$ cat config.mk
export PLATFORM = asap7
export DESIGN_NAME = tone_burst_ctrl
export DESIGN_NICKNAME = d
export VERILOG_FILES = /design/src/rtl/cvsd_pkg.sv /design/src/rtl/tone_idx_acc.sv /design/src/rtl/tone_burst_ctrl.sv
export SDC_FILE = /design/constraint.sdc
export NUM_CORES = 1
export LEC_CHECK = 0
export BUFFER_PORTS_ARGS = -buffer_cell BUFx2_ASAP7_75t_R
export CORE_MARGIN = 0.5
export CORE_UTILIZATION = 54
export CORNER = TC
export DETAILED_ROUTE_END_ITERATION = 8
export GPL_TIMING_DRIVEN = 0
export PLACE_DENSITY_LB_ADDON = 0.25
export SLEW_MARGIN = 10
export SYNTH_ARGS = -nofsm -noshare
export SYNTH_HDL_FRONTEND = slang
export SYNTH_SLANG_ARGS = --single-unit
$ cat constraint.sdc
# times in ps, capacitances in fF
create_clock -name clk_10k -period 410 [get_ports clk_10k]
set_input_delay 41 -clock clk_10k [delete_from_list [all_inputs] [get_ports clk_10k]]
set_output_delay 41 -clock clk_10k [all_outputs]
set_load 0.5 [all_outputs]
$ cat src/rtl/cvsd_pkg.sv
// rtl/cvsd_pkg.sv - shared constants and state type for the CVSD tone path
// Holds the sine table geometry, the downstream midscale code and the
// burst sequencer state enum.
package cvsd_pkg;

    localparam int         LUT_DEPTH = 20;
    localparam int         IDX_W     = 5;
    localparam logic [7:0] MIDSCALE  = 8'd128;

    typedef enum logic [1:0] {
        IDLE = 2'd0,
        RUN  = 2'd1,
        GAP  = 2'd2,
        DONE = 2'd3
    } burst_state_t;

endpackage

$ cat src/rtl/tone_idx_acc.sv
// rtl/tone_idx_acc.sv - modulo-LUT_DEPTH sine table index accumulator
// Ports:
//   clk, rst_n  sample clock, asynchronous active-low reset
//   clear       force idx to 0 on the next edge (wins over advance)
//   advance     idx <= (idx + step) mod LUT_DEPTH on the next edge
//   step        increment, expected in 1..LUT_DEPTH-1
//   idx         registered table index
//   wrap_next   combinational: idx + step reaches or passes LUT_DEPTH
module tone_idx_acc #(
    parameter int LUT_DEPTH = cvsd_pkg::LUT_DEPTH,
    parameter int IDX_W     = cvsd_pkg::IDX_W
) (
    input  logic             clk,
    input  logic             rst_n,
    input  logic             clear,
    input  logic             advance,
    input  logic [IDX_W-1:0] step,
    output logic [IDX_W-1:0] idx,
    output logic             wrap_next
);

    localparam logic [IDX_W:0] DEPTH = (IDX_W + 1)'(LUT_DEPTH);

    logic [IDX_W-1:0] idx_q, idx_d;
    logic [IDX_W:0]   sum;
    logic [IDX_W:0]   sum_wrapped;

    // One extra bit so the sum of two in-range values cannot overflow.
    assign sum         = {1'b0, idx_q} + {1'b0, step};
    assign sum_wrapped = sum - DEPTH;
    assign wrap_next   = (sum >= DEPTH);

    always_comb begin
        idx_d = idx_q;
        if (clear) begin
            idx_d = '0;
        end else if (advance) begin
            idx_d = wrap_next ? sum_wrapped[IDX_W-1:0] : sum[IDX_W-1:0];
        end
    end

    always_ff @(posedge clk or negedge rst_n) begin
        if (!rst_n) begin
            idx_q <= '0;
        end else begin
            idx_q <= idx_d;
        end
    end

    assign idx = idx_q;

endmodule

$ cat src/rtl/tone_burst_ctrl.sv
// rtl/tone_burst_ctrl.sv - tone burst sequencer driving the sine lookup path
// Ports:
//   clk_10k, rst_n       sample clock, asynchronous active-low reset
//   start, abort         one-cycle request / cancel
//   cfg_step             index increment per sample
//   cfg_periods          full table wraps per burst
//   cfg_gap              silent samples between bursts
//   cfg_repeat           number of bursts, 0 = continuous
//   lut_idx, lut_en      table index and live-sample flag
//   mute                 inverse of lut_en
//   busy, done           sequence active / one-cycle completion pulse
//   burst_cnt            bursts completed in the current sequence
module tone_burst_ctrl #(
    parameter int LUT_DEPTH = cvsd_pkg::LUT_DEPTH,
    parameter int IDX_W     = cvsd_pkg::IDX_W,
    parameter int CNT_W     = 8,
    parameter int REP_W     = 4
) (
    input  logic             clk_10k,
    input  logic             rst_n,
    input  logic             start,
    input  logic             abort,
    input  logic [IDX_W-1:0] cfg_step,
    input  logic [CNT_W-1:0] cfg_periods,
    input  logic [CNT_W-1:0] cfg_gap,
    input  logic [REP_W-1:0] cfg_repeat,
    output logic [IDX_W-1:0] lut_idx,
    output logic             lut_en,
    output logic             mute,
    output logic             busy,
    output logic             done,
    output logic [REP_W-1:0] burst_cnt
);

    import cvsd_pkg::*;

    localparam logic [IDX_W:0]   DEPTH_X  = (IDX_W + 1)'(LUT_DEPTH);
    localparam logic [IDX_W-1:0] STEP_ONE = IDX_W'(1);
    localparam logic [CNT_W-1:0] PER_ONE  = CNT_W'(1);

    burst_state_t     state_q, state_d;
    logic [IDX_W-1:0] step_q, step_d;
    logic [CNT_W-1:0] periods_q, periods_d;
    logic [CNT_W-1:0] gap_q, gap_d;
    logic [REP_W-1:0] repeat_q, repeat_d;
    logic [CNT_W-1:0] wrap_q, wrap_d;
    logic [CNT_W-1:0] gap_cnt_q, gap_cnt_d;
    logic [REP_W-1:0] burst_q, burst_d;
    logic             lut_en_q, mute_q, busy_q, done_q;

    logic             acc_clear, acc_adv, wrap_next;
    logic [CNT_W:0]   wrap_inc;
    logic [REP_W-1:0] burst_inc;
    logic             burst_end;
    logic             step_ok;

    tone_idx_acc #(
        .LUT_DEPTH (LUT_DEPTH),
        .IDX_W     (IDX_W)
    ) u_acc (
        .clk       (clk_10k),
        .rst_n     (rst_n),
        .clear     (acc_clear),
        .advance   (acc_adv),
        .step      (step_q),
        .idx       (lut_idx),
        .wrap_next (wrap_next)
    );

    assign step_ok   = (cfg_step != '0) && ({1'b0, cfg_step} < DEPTH_X);
    assign wrap_inc  = {1'b0, wrap_q} + 1'b1;
    assign burst_inc = burst_q + 1'b1;
    // The sample that would wrap for the periods-th time is the last one;
    // the wrapped index itself is never emitted.
    assign burst_end = wrap_next && (wrap_inc == {1'b0, periods_q});

    always_comb begin
        state_d   = state_q;
        step_d    = step_q;
        periods_d = periods_q;
        gap_d     = gap_q;
        repeat_d  = repeat_q;
        wrap_d    = wrap_q;
        gap_cnt_d = gap_cnt_q;
        burst_d   = burst_q;
        acc_clear = 1'b0;
        acc_adv   = 1'b0;

        unique case (state_q)
            IDLE: begin
                acc_clear = 1'b1;
                if (start && !abort) begin
                    state_d   = RUN;
                    step_d    = step_ok ? cfg_step : STEP_ONE;
                    periods_d = (cfg_periods == '0) ? PER_ONE : cfg_periods;
                    gap_d     = cfg_gap;
                    repeat_d  = cfg_repeat;
                    wrap_d    = '0;
                    burst_d   = '0;
                end
            end
            RUN: begin
                if (burst_end) begin
                    burst_d   = burst_inc;
                    acc_clear = 1'b1;
                    wrap_d    = '0;
                    if ((repeat_q != '0) && (burst_inc == repeat_q)) begin
                        state_d = DONE;
                    end else if (gap_q == '0) begin
                        state_d = RUN;
                    end else begin
                        state_d   = GAP;
                        gap_cnt_d = gap_q;
                    end
                end else begin
                    acc_adv = 1'b1;
                    if (wrap_next) begin
                        wrap_d = wrap_q + 1'b1;
                    end
                end
            end
            GAP: begin
                acc_clear = 1'b1;
                // Loaded with gap on entry, so GAP lasts exactly gap cycles.
                if (gap_cnt_q <= PER_ONE) begin
                    state_d   = RUN;
                    wrap_d    = '0;
                    gap_cnt_d = '0;
                end else begin
                    gap_cnt_d = gap_cnt_q - 1'b1;
                end
            end
            DONE: begin
                acc_clear = 1'b1;
                state_d   = IDLE;
            end
            default: begin
                state_d = IDLE;
            end
        endcase

        // Cancel overrides everything; burst_cnt is left for inspection.
        if (abort) begin
            state_d   = IDLE;
            acc_clear = 1'b1;
            acc_adv   = 1'b0;
            burst_d   = burst_q;
            wrap_d    = '0;
            gap_cnt_d = '0;
        end
    end

    always_ff @(posedge clk_10k or negedge rst_n) begin
        if (!rst_n) begin
            state_q   <= IDLE;
            step_q    <= '0;
            periods_q <= '0;
            gap_q     <= '0;
            repeat_q  <= '0;
            wrap_q    <= '0;
            gap_cnt_q <= '0;
            burst_q   <= '0;
            lut_en_q  <= 1'b0;
            mute_q    <= 1'b1;
            busy_q    <= 1'b0;
            done_q    <= 1'b0;
        end else begin
            state_q   <= state_d;
            step_q    <= step_d;
            periods_q <= periods_d;
            gap_q     <= gap_d;
            repeat_q  <= repeat_d;
            wrap_q    <= wrap_d;
            gap_cnt_q <= gap_cnt_d;
            burst_q   <= burst_d;
            lut_en_q  <= (state_d == RUN);
            mute_q    <= (state_d != RUN);
            busy_q    <= (state_d != IDLE);
            done_q    <= (state_d == DONE);
        end
    end

    assign lut_en    = lut_en_q;
    assign mute      = mute_q;
    assign busy      = busy_q;
    assign done      = done_q;
    assign burst_cnt = burst_q;

endmodule

# Word-level counts from Yosys, hierarchy flattened
# Cells that the tools add are included.
# Widths: inputs -> output; s select.
[op_classes] eq_ne=16 n_reduce_logical=20 bitwise=1 multipliers=0 n_shift=0 n_addsub=6 mux=33 div=0 order_cmp=3
[ops] op="$mux 8" count=11
[ops] op="$pmux 8 s3" count=1
[ops] op="$mux 5" count=4
[ops] op="$logic_not 8->1" count=2
[ops] op="$pmux 8 s2" count=1
[ops] op="$ne 3x3->1 const B" count=5
[ops] op="$mux 2" count=6
[ops] op="$reduce_and 4->1" count=3
[ops] op="$add 8x1->9 const B" count=1
[ops] op="$eq 9x8->1" count=1
[ops] op="$add 8x1->8 const B" count=1
[ops] op="$le 8x1->1 const B" count=1
[ops] op="$mux 4" count=2
[ops] op="$pmux 2 s4" count=1
[ops] op="$pmux 4 s2" count=1
[ops] op="$reduce_bool 4->1" count=2
[ops] op="$sub 8x1->8 const B" count=1
[ops] op="$add 5x5->6" count=1
[ops] op="$eq 2x2->1 const B" count=3
[ops] op="$ge 6x5->1 const B" count=1
[ops] op="$reduce_bool 2->1" count=3
[ops] op="$lt 5x5->1 const B" count=1
[ops] op="$mux 1" count=5
[ops] op="$reduce_bool 5->1" count=1
[ops] op="other kinds (15)" count=20
[totals] mem_bits_rw=0 regBits=56 mem_count=0 elab_cells=92 romBits=0 input_bits=29 latchBits=0 out_inout_bits=13

# Depth between registers and ports, before layout
# Gate-level depths: netlist of run 1.
[logic_depth] ltp_word=8 ltp_mapped=10 ltp_nobuf=9

# Hierarchy
# From an unflattened synthesis of run 1, not the netlist that was laid out.
[unflattened] hier_cells=397 hier_area_um2=56.133
[by_module_without_submodules] module="tone_burst_ctrl" cells_per_inst=323 area_each_um2=45.956 instances=1
[by_module_without_submodules] module="tone_idx_acc" cells_per_inst=74 area_each_um2=10.177 instances=1

# Worst setup path before layout of run 1
# Ideal clock, no wire load.
[synth_timing] kind="register to register" from="register step_q[0]" to="register busy_q, in the netlist busy" path_buffers=1 arrival_ps=407.2 slack_ps=-5.9 synth_period_minus_slack_ps=415.9 stages_incl_launch_ff=11 cell_sequence="DFFASRHQNx1 > OR2x2 > FAx1 > INVx1 > MAJx2 > AOI221x1 > AO21x1 > AOI211x1 > AO33x2 > BUFx6f > AO221x2"
[synth_between] elab_chain_len=7
[synth_rtl] item="start, declared" line="tone_burst_ctrl.sv:42" source="logic [IDX_W-1:0] step_q, step_d;"
[synth_rtl] item="start signal, assigned" line="tone_burst_ctrl.sv:169" source="step_q <= step_d;"
[synth_rtl] item="$add 5x5->6" line="tone_idx_acc.sv:29" source="assign sum = {1'b0, idx_q} + {1'b0, step};"
[synth_rtl] item="$ge 6x5->1" line="tone_idx_acc.sv:31" source="assign wrap_next = (sum >= DEPTH);"
[synth_rtl] item="$logic_and 1x1->1" line="tone_burst_ctrl.sv:75" source="assign burst_end = wrap_next && (wrap_inc == {1'b0, periods_q});"
[synth_rtl] item="$mux 2" line="tone_burst_ctrl.sv:103" source="if (burst_end) begin"
[synth_rtl] item="$pmux 2 s4" line="tone_burst_ctrl.sv:89" source="unique case (state_q)"
[synth_rtl] item="$mux 2" line="tone_burst_ctrl.sv:143" source="if (abort) begin"
[synth_rtl] item="via state_d[1]" line="tone_burst_ctrl.sv:41" source="burst_state_t state_q, state_d;"
[synth_rtl] item="$reduce_bool 2->1" line="tone_burst_ctrl.sv:178" source="busy_q <= (state_d != IDLE);"
[synth_rtl] item="end signal, assigned" line="tone_burst_ctrl.sv:178"
[synth_rtl] item="end, declared" line="tone_burst_ctrl.sv:49" source="logic lut_en_q, mute_q, busy_q, done_q;"
# The timed path passes the listed nets, and every way through them passes these cells.
# A chain may end at the register's enable or synchronous reset.

# Worst setup path after layout of run 1
[layout_timing] from="register wrap_q[1]" to="register gap_cnt_q[2]"
[layout_between] elab_chain_len=5
[layout_rtl] item="start, declared" line="tone_burst_ctrl.sv:46" source="logic [CNT_W-1:0] wrap_q, wrap_d;"
[layout_rtl] item="start signal, assigned" line="tone_burst_ctrl.sv:173" source="wrap_q <= wrap_d;"
[layout_rtl] item="$add 8x1->9" line="tone_burst_ctrl.sv:71" source="assign wrap_inc = {1'b0, wrap_q} + 1'b1;"
[layout_rtl] item="$eq 9x8->1" line="tone_burst_ctrl.sv:75"
[layout_rtl] item="$logic_and 1x1->1" line="tone_burst_ctrl.sv:75"
[layout_rtl] item="$ne 3x3->1 (no source line)"
[layout_rtl] item="$reduce_and 4->1 (no source line)"
[layout_rtl] item="end signal, assigned" line="tone_burst_ctrl.sv:174" source="gap_cnt_q <= gap_cnt_d;"
[layout_rtl] item="end, declared" line="tone_burst_ctrl.sv:47" source="logic [CNT_W-1:0] gap_cnt_q, gap_cnt_d;"
# No other way between the ends.

==> metrics.md, run 1 <==
| Metric | Value |
|---|---|
| Routed Antenna Nets | `0` |
| Vias per Instance | `6.954` |
| Final Non-Filler Cells | `593` |
| # DRC | `0` |
| P_int | `around 220 µW` |
| M2 Wirelength | `roughly 400 µm` |
| Starting Density | `between 50% and 60%` |
| Switching share of total power | `about 36%` |
| Final hold vios | `0` |
| Rel. slew slack | `between 20% and 30%` |
| Tcrit/Tclk final | `a little over nine tenths` |
| CTS buffer count | `5` |
| Tot GR Track Use | `~11%` |
| # setup viols final | `0` |
| Unrepaired setup endpoints after global routing | `no` |
| Post-place setup slack | `-29.86 ps` |
| Unique masters post-synth | `40` |
| Diodes inserted | `0` |
| M3 WL | `558 µm` |
| P&R area growth vs syn | `18.73%` |
| TritonCTS clock tree | `done` |
| DIE HEIGHT | `about 11 µm` |
| Drt total wl | `~1100 µm` |
| Most frequent cells in the layout | `BUFx2, DFFASRHQNx1, TIEHIx1` |
| Critical path required time | `roughly 470 ps` |
| Yosys reg bits | `56` |
| CP endpoint kind | `flop` |
| Area of the multi-input gates | `29.03 µm²` |
| FF+latch area | `between 20 and 25 µm²` |
| Die W | `approximately 11 µm` |
| Ys async rst share | `100.0%` |
| Sequential share of power | `43.3%` |
| Core area | `just under 100 µm²` |
| Clk_skew | `about 7.7 ps` |
| Share of cells above drive strength 1 | `a little over a third` |
| Vias in the first global route | `between 3,000 and 4,000` |
| Worst EP arrival | `460 ps` |
| Syn avg cell area | `about 0.14 µm²` |
| CP startpoint kind | `flop` |
| First-pass GRT wire length | `between 1500 and 2000 µm` |
| Comb power frac | `a little over a third` |
| Clk root buf | `BUFx2` |
| Clock power share | `a little over a fifth` |
| Leakage power | `47.89 nW` |
| Max cap viols | `0` |
| PortBufs | `~40` |
| Io pins | `42` |
| Peak VDD IR | `approximately 2.2 mV` |
| F_max | `~2500 MHz` |
| PD cells | `5354 mW/mm²` |
| Max-slew violation count | `0` |
| Final worst slack | `6.893 ps` |
| Final core occ | `66.70%` |
| Register area share after synthesis | `between 30 and 40%` |
| Clock-pin slew on the worst setup and hold paths | `about 48 ps` |
| Placed standard-cell area | `61.76 µm²` |
| FILL cells | `approximately 510` |
| Status | `finished clean` |
| Worst-skew pair later-pin latency | `between 50 and 60 ps` |
| Most common cell after layout, fill and taps aside | `BUFx2` |
| Worst-path fanout max | `10` |
| Die ar. | `between 100 and 150 µm²` |
| Measured slew at the worst slew-check pin | `248.9 ps` |
| Syn Std Cell Area | `about 54 µm²` |
| Mapped Cells | `roughly 390` |
| Router iterations before antenna repair | `4` |
| Wire per inst | `around 1.8 µm` |
| Pin count of the biggest net entering global routing | `57` |
| Fin nets | `550` |
| Drt initial violations | `160` |
| Grt total ovfl | `0` |
| HP Class | `in2reg` |
| Clock sink total | `56` |
| Routed wl M4 | `between 80 and 90 µm` |
| Clock buffer depth | `2` |
| Minimum clock period after layout | `about 400 ps` |
| Via Count | `about 4,100` |
| Psw | `between 100 and 150 µW` |
| Top FF cell, synth | `DFFASRHQNx1` |
| Cell area after layout | `around 64 µm²` |
| Crit Path Class | `reg2reg` |
| Final GP Congestion | `0.5519` |
| # rows | `36` |
| H-tree Lvls | `2` |
| Yosys warning count | `1` |
| Placed Instances | `562` |
| Detail Placement HPWL | `just under 800 µm` |
-- metal layers --
metal	part of all wire (%)	vias up	global-route usage (%)
M7	0	-	0
M6	0	0	0
M5	1.6	0	1.941
M4	8.3	20	2.107
M3	53	238	23.19
M2	38	2287	26.45
M1	-	1579	-
-- cell type report --
type,count,area share [%]
plain buffers,19,2.535
well taps,72,3.259
multi-input cells,265,45.07
repair buffers,65,7.786
flip-flops and latches,56,32.96
clock buffers,8,1.064
inverters,52,3.531
tie cells,56,3.803
-- critical path, cell delays in order (launching register included) --
cell and delay (ps):
DFFASRHQNx1 90, OR5x1 52, BUFx6f 22, OR3x2 39
XNOR2x1 23, OR4x1 46, AO211x2 29, BUFx3 25
OR4x1 37, OA211x2 37
-- through the flow --
step | hold slack, ps | setup TNS, ps | total power [mW]
2_1_floorplan | 14.33 | 0 | 0.2481
3_3_place_gp | 64.18 | -155.2 | 0.2682
3_5_place_dp | 64.37 | -217.7 | 0.2696
4_1_cts | 3.256 | 0 | 0.3445
5_1_grt | 2.069 | 0 | 0.3562
6_report | 4.809 | 0 | 0.3449
-- cell families (layout without fill, tap and decap cells) --
group,Yosys count,after routing,share of synthesized area (%)
AOI/OAI and AO/OA,113,113,24.08
buffers and inverters,72,144,7.471
xor gates and xnor gates,23,23,6.826
DFF,56,56,39.13
and+or+nand+nor,126,126,21.55
adders and majority gates,3,3,0.8600
other,1,56,0.08062
-- power by group through the flow --
| stage | Sequential (mW) | Clock [mW] | Combinational, mW |
|---|---|---|---|
| after floorplan | 0.152 | 0 | 0.0957 |
| after detailed placement | 0.155 | 0 | 0.114 |
| after global placement | 0.155 | 0 | 0.113 |
| after CTS | 0.149 | 0.0744 | 0.121 |
| after global routing | 0.151 | 0.0782 | 0.127 |
| final | 0.149 | 0.0741 | 0.121 |
-- cell usage after synthesis, drive strengths merged, types with 8 or more instances --
master | n | area, µm²
OR3 | 14 | 1.239
AND2 | 26 | 2.274
XOR2 | 8 | 1.283
AO21 | 38 | 3.324
OAI21 | 10 | 1.166
INV | 52 | 2.274
OA21 | 10 | 1.021
OA211 | 10 | 1.166
OR4 | 12 | 1.225
XNOR2 | 15 | 2.420
AND3 | 16 | 1.400
AO32 | 17 | 1.983
NOR2 | 17 | 1.487
DFFASRHQN | 56 | 21.23
AOI21 | 8 | 0.9331
BUF | 20 | 1.779
NAND2 | 19 | 1.662
-- timing repair --
action,CTS,global route
gates resized for setup,1,2
endpoints found under the hold margin,9,0
hold buffers,9,0
pin swaps,3,5
endpoints found under the setup margin,27,14
setup buffers,10,5
-- path summary, 6_finish.rpt --
check                                    end  slack (ps)  depth (start not counted)         start
worst min-delay path               step_q[4]           5                          3   cfg_step[3]
min in group asynchronous       burst_cnt[1]          27                          1         rst_n
worst min register to register  periods_q[0]          62                          1  periods_q[0]
worst max-delay path            gap_cnt_q[2]           7                          9     wrap_q[1]
worst max register to register  gap_cnt_q[2]           7                          9     wrap_q[1]
max in group asynchronous               mute         289                          1         rst_n
-- state kept, by name, indices dropped and copies added (netlist names), 2 cells and up --
register and cells:
wrap_q 8, u_acc.idx 5, gap_q 8, gap_cnt_q 8, state_q 2, step_q 5
repeat_q 4, burst_cnt 4, periods_q 8
No activity file was read; power rests on OpenSTA's default activity.
==> run 2: changes to the inputs <==
--- a/config.mk
+++ b/config.mk
@@ -15,4 +15,6 @@
 export SLEW_MARGIN = 10
 export SYNTH_ARGS = -nofsm -noshare
 export SYNTH_HDL_FRONTEND = slang
+export SYNTH_HIERARCHICAL = 1
+export SYNTH_MINIMUM_KEEP_SIZE = 0
 export SYNTH_SLANG_ARGS = --single-unit
==> constraint.sdc (replaced) <==
# times in ps, capacitances in fF
create_clock -name clk_10k -period 360 [get_ports clk_10k]
set_input_delay 36 -clock clk_10k [delete_from_list [all_inputs] [get_ports clk_10k]]
set_output_delay 36 -clock clk_10k [all_outputs]
set_load 0.5 [all_outputs]
==> run 2 against run 1 <==
The flow now finishes with violations (setup timing). Largest power group unchanged. Utilization is 1.6 points higher. Hold slack worse by 1.9 ps. Cell count is 5.4% higher. Combinational power increased by 50%. Global-route usage increased by 0.076 points. Via count rose by 2.9%.
==> metrics.md, run 2 <==
| Metric | Value |
|---|---|
| Post-synth top cells | `DFFASRHQNx1, INVx1, AO21x1` |
| R2R depth | `17 (+8)` |
| Top FF cell, synth | `DFFASRHQNx1` |
| Vias in the first global route | `3,931 (+0.74%)` |
| Comb power frac | `39.6% (+4.4 points)` |
| Critical Path Max Stage Delay | `72 ps (-18 ps)` |
| P&R area growth vs syn | `23.48%` |
| Die W | `11.20 µm (+1.6%)` |
| Failing checks | `setup timing` |
| Detail Placement HPWL | `792.2 µm (+1.1%)` |
| Most frequent cell after synthesis | `DFFASRHQNx1` |
| Diodes inserted | `0 (unchanged)` |
| Measured slew at the worst slew-check pin | `275.9 ps (+26.99 ps)` |
| Grt total ovfl | `0 (unchanged)` |
| Post-synth top area cell | `DFFASRHQNx1` |
| Worst-skew pair later-pin latency | `63 ps (+3 ps)` |
| DIE HEIGHT | `11.20 µm (+1.6%)` |
| Unique masters post-synth | `51 (+28%)` |
| Minimum clock period after layout | `482.2 ps (+79.07 ps)` |
| Final hold vios | `0 (unchanged)` |
| Final GP Congestion | `0.5256 (-4.8%)` |
| Hold Crit Start | `cfg_periods[4]` |
| Final Non-Filler Cells | `625 (+5.4%)` |
| Mapped Cells | `397 (+0.76%)` |
| Vias per Instance | `6.790 (-2.4%)` |
| Clock buffer depth | `2 (unchanged)` |
| Clock power share | `19.3% (-2.2 points)` |
| Max-slew violation count | `0 (unchanged)` |
| Crit Path Class | `reg2reg` |
| Syn Std Cell Area | `56.13 µm² (+3.5%)` |
| Drt initial violations | `113 (-29%)` |
| CP startpoint kind | `flop` |
| Syn avg cell area | `0.1414 µm² (+2.7%)` |
| Final worst slack | `-122.2 ps (-129.1 ps)` |
| Yosys warning count | `33 (+32)` |
| PD cells | `6624 mW/mm² (+24%)` |
| Wire per inst | `1.787 µm (-0.11%)` |
| # setup viols final | `31 (+31)` |
| Total power | `459.1 µW (+33%)` |
| Hold EP | `periods_q[4]` |
| Most common cell after layout, fill and taps aside | `BUFx2` |
| Share of cells above drive strength 1 | `43.56% (+8.4 points)` |
| Worst R2R Setup Slack | `-122 ps (-129 ps)` |
| Fin nets | `580 (+5.5%)` |
| Io pins | `42 (unchanged)` |
| Peak VDD IR | `2.543 mV (+15%)` |
| Tot GR Track Use | `11.08% (+0.076 points)` |
| Starting Density | `55.35% (-0.83 points)` |
| Top cells by area, synth | `DFFASRHQNx1, AO21x1, INVx1` |
| Most frequent cells in the layout | `BUFx2, DFFASRHQNx1, TIEHIx1` |
| # rows | `37 (+2.8%)` |
| Max cap viols | `0 (unchanged)` |
| Top-area cell type share of the netlist area | `37.82% (-1.3 points)` |
| Worst EP arrival | `547 ps (+87 ps)` |
| Tcrit/Tclk final | `133.9% (+36 points)` |
| Unrepaired setup endpoints after global routing | `yes` |
| F_max | `2074 MHz (-16%)` |
| CP endpoint kind | `flop` |
| TritonCTS clock tree | `done` |
| Worst r2r src | `step_q[0]` |
| Pin count of the biggest net entering global routing | `57 (unchanged)` |
| Core area | `101.4 µm² (+5.0%)` |
| Drt total wl | `1117 µm (+5.3%)` |
| Worst-path fanout max | `5 (-5)` |
| Routed Antenna Nets | `0 (unchanged)` |
| Hold WS | `2.903 ps (-1.905 ps)` |
| CTS buffer count | `5 (unchanged)` |
| Crit-path cells | `INVx2 > NAND2x2 > FAx1 > BUFx3 > MAJx2 > MAJx2 > XNOR2x1 > OAI21x1 > AND5x1 > AND5x2 > NOR3x2 > INVx5 > BUFx12f > INVx5 > AND2x4 > AO32x1 > AO21x1` |
| Clock-pin slew on the worst setup and hold paths | `51 ps (+3 ps)` |
| Yosys reg bits | `56 (unchanged)` |
| HP Class | `in2reg` |
| Placed Instances | `566 (+0.71%)` |
| P_int | `285.7 µW (+30%)` |
| Rel. slew slack | `13.78% (-8.4 points)` |
| H-tree Lvls | `2 (unchanged)` |
| Cell at the slowest stage of the critical path | `DFFASRHQNx1` |
| Clk root buf | `BUFx2` |
| Die ar. | `125.3 µm² (+3.1%)` |
| Psw | `173.4 µW (+39%)` |
| Sequential share of power | `41.1% (-2.2 points)` |
| Leakage power | `54.69 nW (+14%)` |
| First-pass GRT wire length | `1796 µm (+1.2%)` |
| Ys async rst share | `100.0% (unchanged)` |
| Register area share after synthesis | `37.82% (-1.3 points)` |
| Router iterations before antenna repair | `4 (unchanged)` |
| Clock sink total | `56 (unchanged)` |
| Via Count | `4,244 (+2.9%)` |
| Total negative slack | `-3153 ps (-3153 ps)` |
| WHS Path Cells | `3 (unchanged)` |
| Clk_skew | `8.394 ps (+0.7322 ps)` |
| Switching share of total power | `37.76% (+1.6 points)` |
| RR Endpoint | `u_acc/idx[4]` |
| Post-place setup slack | `-176.2 ps (-146.3 ps)` |
| Critical path required time | `425 ps (-42 ps)` |
| PortBufs | `41 (unchanged)` |
| # DRC | `0 (unchanged)` |
| Status | `complete, but fails checks` |
==> run 2: cell type report <==
cell class,instances,area [µm²]
buffer,17,1.662
clock buffer,6,0.5686
clock inverter,2,0.1604
fill,559,32.11
inverter,56,2.814
multi-input combinational,264,30.56
sequential,56,21.23
tap,74,2.158
tie,56,2.449
timing repair buffer,94,7.713
==> run 2: kinds of logic after synthesis <==
logic type,after synthesis,share of synthesized area (%)
compound gates,126,27.19
simple gates,113,19.64
buf+inv,75,8.026
flops,56,37.82
xor+xnor,22,6.338
fa+ha+maj,3,0.8312
other cells,2,0.1558
==> run 2: worst max-delay path by stage <==
stage,start,end,slack [ps]
2_1_floorplan,u_acc/idx[0],u_acc/idx[4],-134
5_1_grt,step_q[0],u_acc/idx[4],-137
3_5_place_dp,u_acc/idx[0],u_acc/idx[4],-176
4_1_cts,u_acc/idx[0],u_acc/idx[4],-122
6_report,step_q[0],u_acc/idx[4],-122
3_3_place_gp,step_q[0],u_acc/idx[4],-171
==> run 2: metrics by stage <==
step / cell area, µm² / util (%)
2_1_floorplan: 58.93 / -
3_3_place_gp: 64.08 / 63.18
3_5_place_dp: 64.08 / 63.18
4_1_cts: 68.56 / 67.60
5_1_grt: 69.31 / 68.34
6_report: 69.31 / 68.34
==> run 2: timing repair <==
| action | in CTS | in global routing |
|---|---|---|
| pin swaps | 15 | 8 |
| cloned | 0 | 0 |
| setup buffers | 23 | 4 |
| endpoints found under the hold margin | 20 | 6 |
| endpoints found under the setup margin | 31 | 31 |
| resized for setup | 9 | 2 |
| hold buffers | 20 | 6 |
==> run 2: critical path: cells and delay by family, from the launching register on <==
kind,cells,cell delay [ps]
AOI/OAI and AO/OA,3,70
and+or+nand+nor,5,143
adders and majority gates,3,87
buffers and inverters,5,83
xor gates and xnor gates,1,24
DFF,1,72
==> run 2: metal layers <==
metal  GRT usage [%]  wire, µm
M2             25.39       394
M3             24.20       609
M4             2.148        98
M5             2.018        15
M6                 0         0
M7                 0         0
==> run 2: power groups by stage <==
stage / Clock (mW) / Sequential (mW) / Combinational (mW)
after floorplan: 0 / 0.190 / 0.142
after global placement: 0 / 0.193 / 0.165
after detailed placement: 0 / 0.194 / 0.168
after CTS: 0.0897 / 0.189 / 0.180
after global routing: 0.0938 / 0.191 / 0.190
final: 0.0885 / 0.189 / 0.182
==> run 3: changes to the inputs <==
--- a/config.mk
+++ b/config.mk
@@ -7,7 +7,7 @@
 export LEC_CHECK = 0
 export BUFFER_PORTS_ARGS = -buffer_cell BUFx2_ASAP7_75t_R
 export CORE_MARGIN = 0.5
-export CORE_UTILIZATION = 54
+export CORE_UTILIZATION = 32
 export CORNER = TC
 export DETAILED_ROUTE_END_ITERATION = 8
 export GPL_TIMING_DRIVEN = 0
==> run 3 against run 2 <==
The run still ends with setup timing unresolved. Sequential share of layout area grew 0.22 points. Routed wire length grew 2.2%. Sequential power is essentially flat. Setup slack gained 8.2 ps. Cell count grew 0.80%. Sequential cell count is the same. Critical path type unchanged. Critical endpoint unchanged. Cell area shrank 0.72%. First-iteration DRC count shrank 24%.
==> metrics.md, run 3 (synthesis results as in run 2) <==
| Metric | Value |
|---|---|
| Worst EP arrival | `532 ps (-15 ps)` |
| DIE HEIGHT | `14.24 µm (+27%)` |
| # rows | `48 (+30%)` |
| Status | `complete, but fails checks` |
| Clock sink total | `56 (unchanged)` |
| Final hold vios | `0 (unchanged)` |
| Grt total ovfl | `0 (unchanged)` |
| Diodes inserted | `0 (unchanged)` |
| Most frequent cells in the layout | `BUFx2, DFFASRHQNx1, TIEHIx1` |
| H-tree Lvls | `2 (unchanged)` |
| Detail Placement HPWL | `837.6 µm (+5.7%)` |
| Vias per Instance | `6.668 (-1.8%)` |
| # DRC | `0 (unchanged)` |
| R2R depth | `15 (-2)` |
| Clk_skew | `4.661 ps (-3.733 ps)` |
| HP Class | `in2reg` |
| Starting Density | `32.87% (-22 points)` |
| Unrepaired setup endpoints after global routing | `yes` |
| Drt total wl | `1142 µm (+2.2%)` |
| Final Non-Filler Cells | `630 (+0.80%)` |
| Worst-skew pair later-pin latency | `62 ps (about the same)` |
| Total power | `476.6 µW (+3.8%)` |
| CP endpoint kind | `flop` |
| Worst R2R Setup Slack | `-114 ps (+8 ps)` |
| PortBufs | `41 (unchanged)` |
| CP startpoint kind | `flop` |
| Worst-path fanout max | `3 (-2)` |
| FILL cells | `875 (+57%)` |
| Worst setup path start | `u_acc/idx[0]` |
| TritonCTS clock tree | `done` |
| Via Count | `4,201 (-1.0%)` |
| P&R area growth vs syn | `22.60%` |
| Drt initial violations | `86 (-24%)` |
| Hold WS | `4.097 ps (+1.194 ps)` |
| First-pass GRT wire length | `1835 µm (+2.2%)` |
| Post-place setup slack | `-176.8 ps (-0.6420 ps)` |
| Clock-pin slew on the worst setup and hold paths | `33 ps (-18 ps)` |
| Pin count of the biggest net entering global routing | `57 (unchanged)` |
| Router iterations before antenna repair | `4 (unchanged)` |
| Worst r2r src | `u_acc/idx[0]` |
| Max-slew violation count | `0 (unchanged)` |
| CP endpoint | `u_acc/idx[4]` |
| Most common cell after layout, fill and taps aside | `BUFx2` |
| Rel. slew slack | `19.87% (+6.1 points)` |
| Die ar. | `202.9 µm² (+62%)` |
| Failing checks | `setup timing` |
| Max cap viols | `0 (unchanged)` |
| Tot GR Track Use | `7.146% (-3.9 points)` |
| Hold Crit Start | `cfg_repeat[3]` |
| # setup viols final | `31 (unchanged)` |
| Io pins | `42 (unchanged)` |
| Share of cells above drive strength 1 | `41.95% (-1.6 points)` |
| Crit Path Class | `reg2reg` |
| Critical path required time | `418 ps (-7 ps)` |
| Leakage power | `52.58 nW (-3.9%)` |
| Final GP Congestion | `0.5457 (+3.8%)` |
| Total negative slack | `-2771 ps (+381.3 ps)` |
| Core area | `170.8 µm² (+68%)` |
| Minimum clock period after layout | `474.0 ps (-8.191 ps)` |
| Final worst slack | `-114.0 ps (+8.191 ps)` |
| Routed Antenna Nets | `0 (unchanged)` |
| Vias in the first global route | `3,902 (-0.74%)` |
| CTS buffer count | `5 (unchanged)` |
| Wire per inst | `1.813 µm (+1.4%)` |
| Die W | `14.24 µm (+27%)` |
| Peak VDD IR | `2.300 mV (-9.6%)` |
| Tcrit/Tclk final | `131.7% (-2.3 points)` |
| F_max | `2110 MHz (+1.7%)` |
| Clk root buf | `BUFx4` |
| Fin nets | `563 (-2.9%)` |
| PD cells | `6925 mW/mm² (+4.5%)` |
| Placed Instances | `588 (+3.9%)` |
| Measured slew at the worst slew-check pin | `256.4 ps (-19.51 ps)` |
| RR Endpoint | `u_acc/idx[4]` |
| Clock buffer depth | `2 (unchanged)` |
run 3: timing repair:
item | 4_1_cts | 5_1_grt
resized for setup | 7 | 4
hold buffers | 15 | 1
pin swaps | 9 | 4
endpoints found under the hold margin | 14 | 1
endpoints found under the setup margin | 31 | 31
setup buffers | 14 | 4
run 3: layer usage:
metal | GRT usage (%) | part of all wire (%) | wire length (µm)
M2 | 16.95 | 41 | 473
M3 | 14.59 | 50 | 570
M4 | 1.599 | 6.5 | 74
M5 | 1.621 | 2.1 | 24
M6 | 0 | 0 | 0
M7 | 0 | 0 | 0
run 3: worst min path at each step:
| stage | endpoint | slack, ps | cells past startpoint |
|---|---|---|---|
| 2_1_floorplan | mute | 9 | 0 |
| 3_3_place_gp | step_q[4] | 57 | 1 |
| 3_5_place_dp | step_q[4] | 58 | 1 |
| 4_1_cts | step_q[0] | 0.6 | 4 |
| 5_1_grt | repeat_q[1] | 0.008 | 3 |
| 6_report | repeat_q[3] | 4 | 3 |
run 3: power breakdown:
part | switching [mW] | internal (mW) | total (mW)
combinational | 0.0883 | 0.0926 | 0.181
clock | 0.0653 | 0.0409 | 0.106
sequential | 0.0244 | 0.165 | 0.189
total | 0.178 | 0.299 | 0.477
run 3: area by class of cell:
| class | count | area, µm² | area share, % |
|---|---|---|---|
| Sequential cell | 56 | 21.23 | 30.85 |
| Tie cell | 56 | 2.449 | 3.559 |
| Multi-Input combinational cell | 264 | 30.62 | 44.49 |
| Inverter | 56 | 2.814 | 4.089 |
| Tap cell | 96 | 2.799 | 4.068 |
| Buffer | 19 | 1.954 | 2.839 |
| Clock buffer | 6 | 0.7144 | 1.038 |
| Timing Repair Buffer | 75 | 6.022 | 8.750 |
| Clock inverter | 2 | 0.2187 | 0.3178 |
run 3: worst max-delay path: stages, from the launching register on:
cell         delay [ps]
DFFASRHQNx1          74
INVx3                16
NAND2x2              10
FAx1                 35
XNOR2x1              33
XNOR2x2              40
AND3x2               21
OAI21x1              19
AND5x1               42
AND5x2               41
NOR3x2               24
BUFx6f               26
BUFx6f               17
AND2x4               18
AO32x1               27
AO21x1               23
run 3: per-stage QoR:
stage | cell area (µm²) | utilization [%]
after floorplan | 58.93 | -
after CTS | 68.22 | 39.95
after detailed placement | 64.72 | 37.90
after global routing | 68.82 | 40.30
final | 68.82 | 40.30
after global placement | 64.72 | 37.90
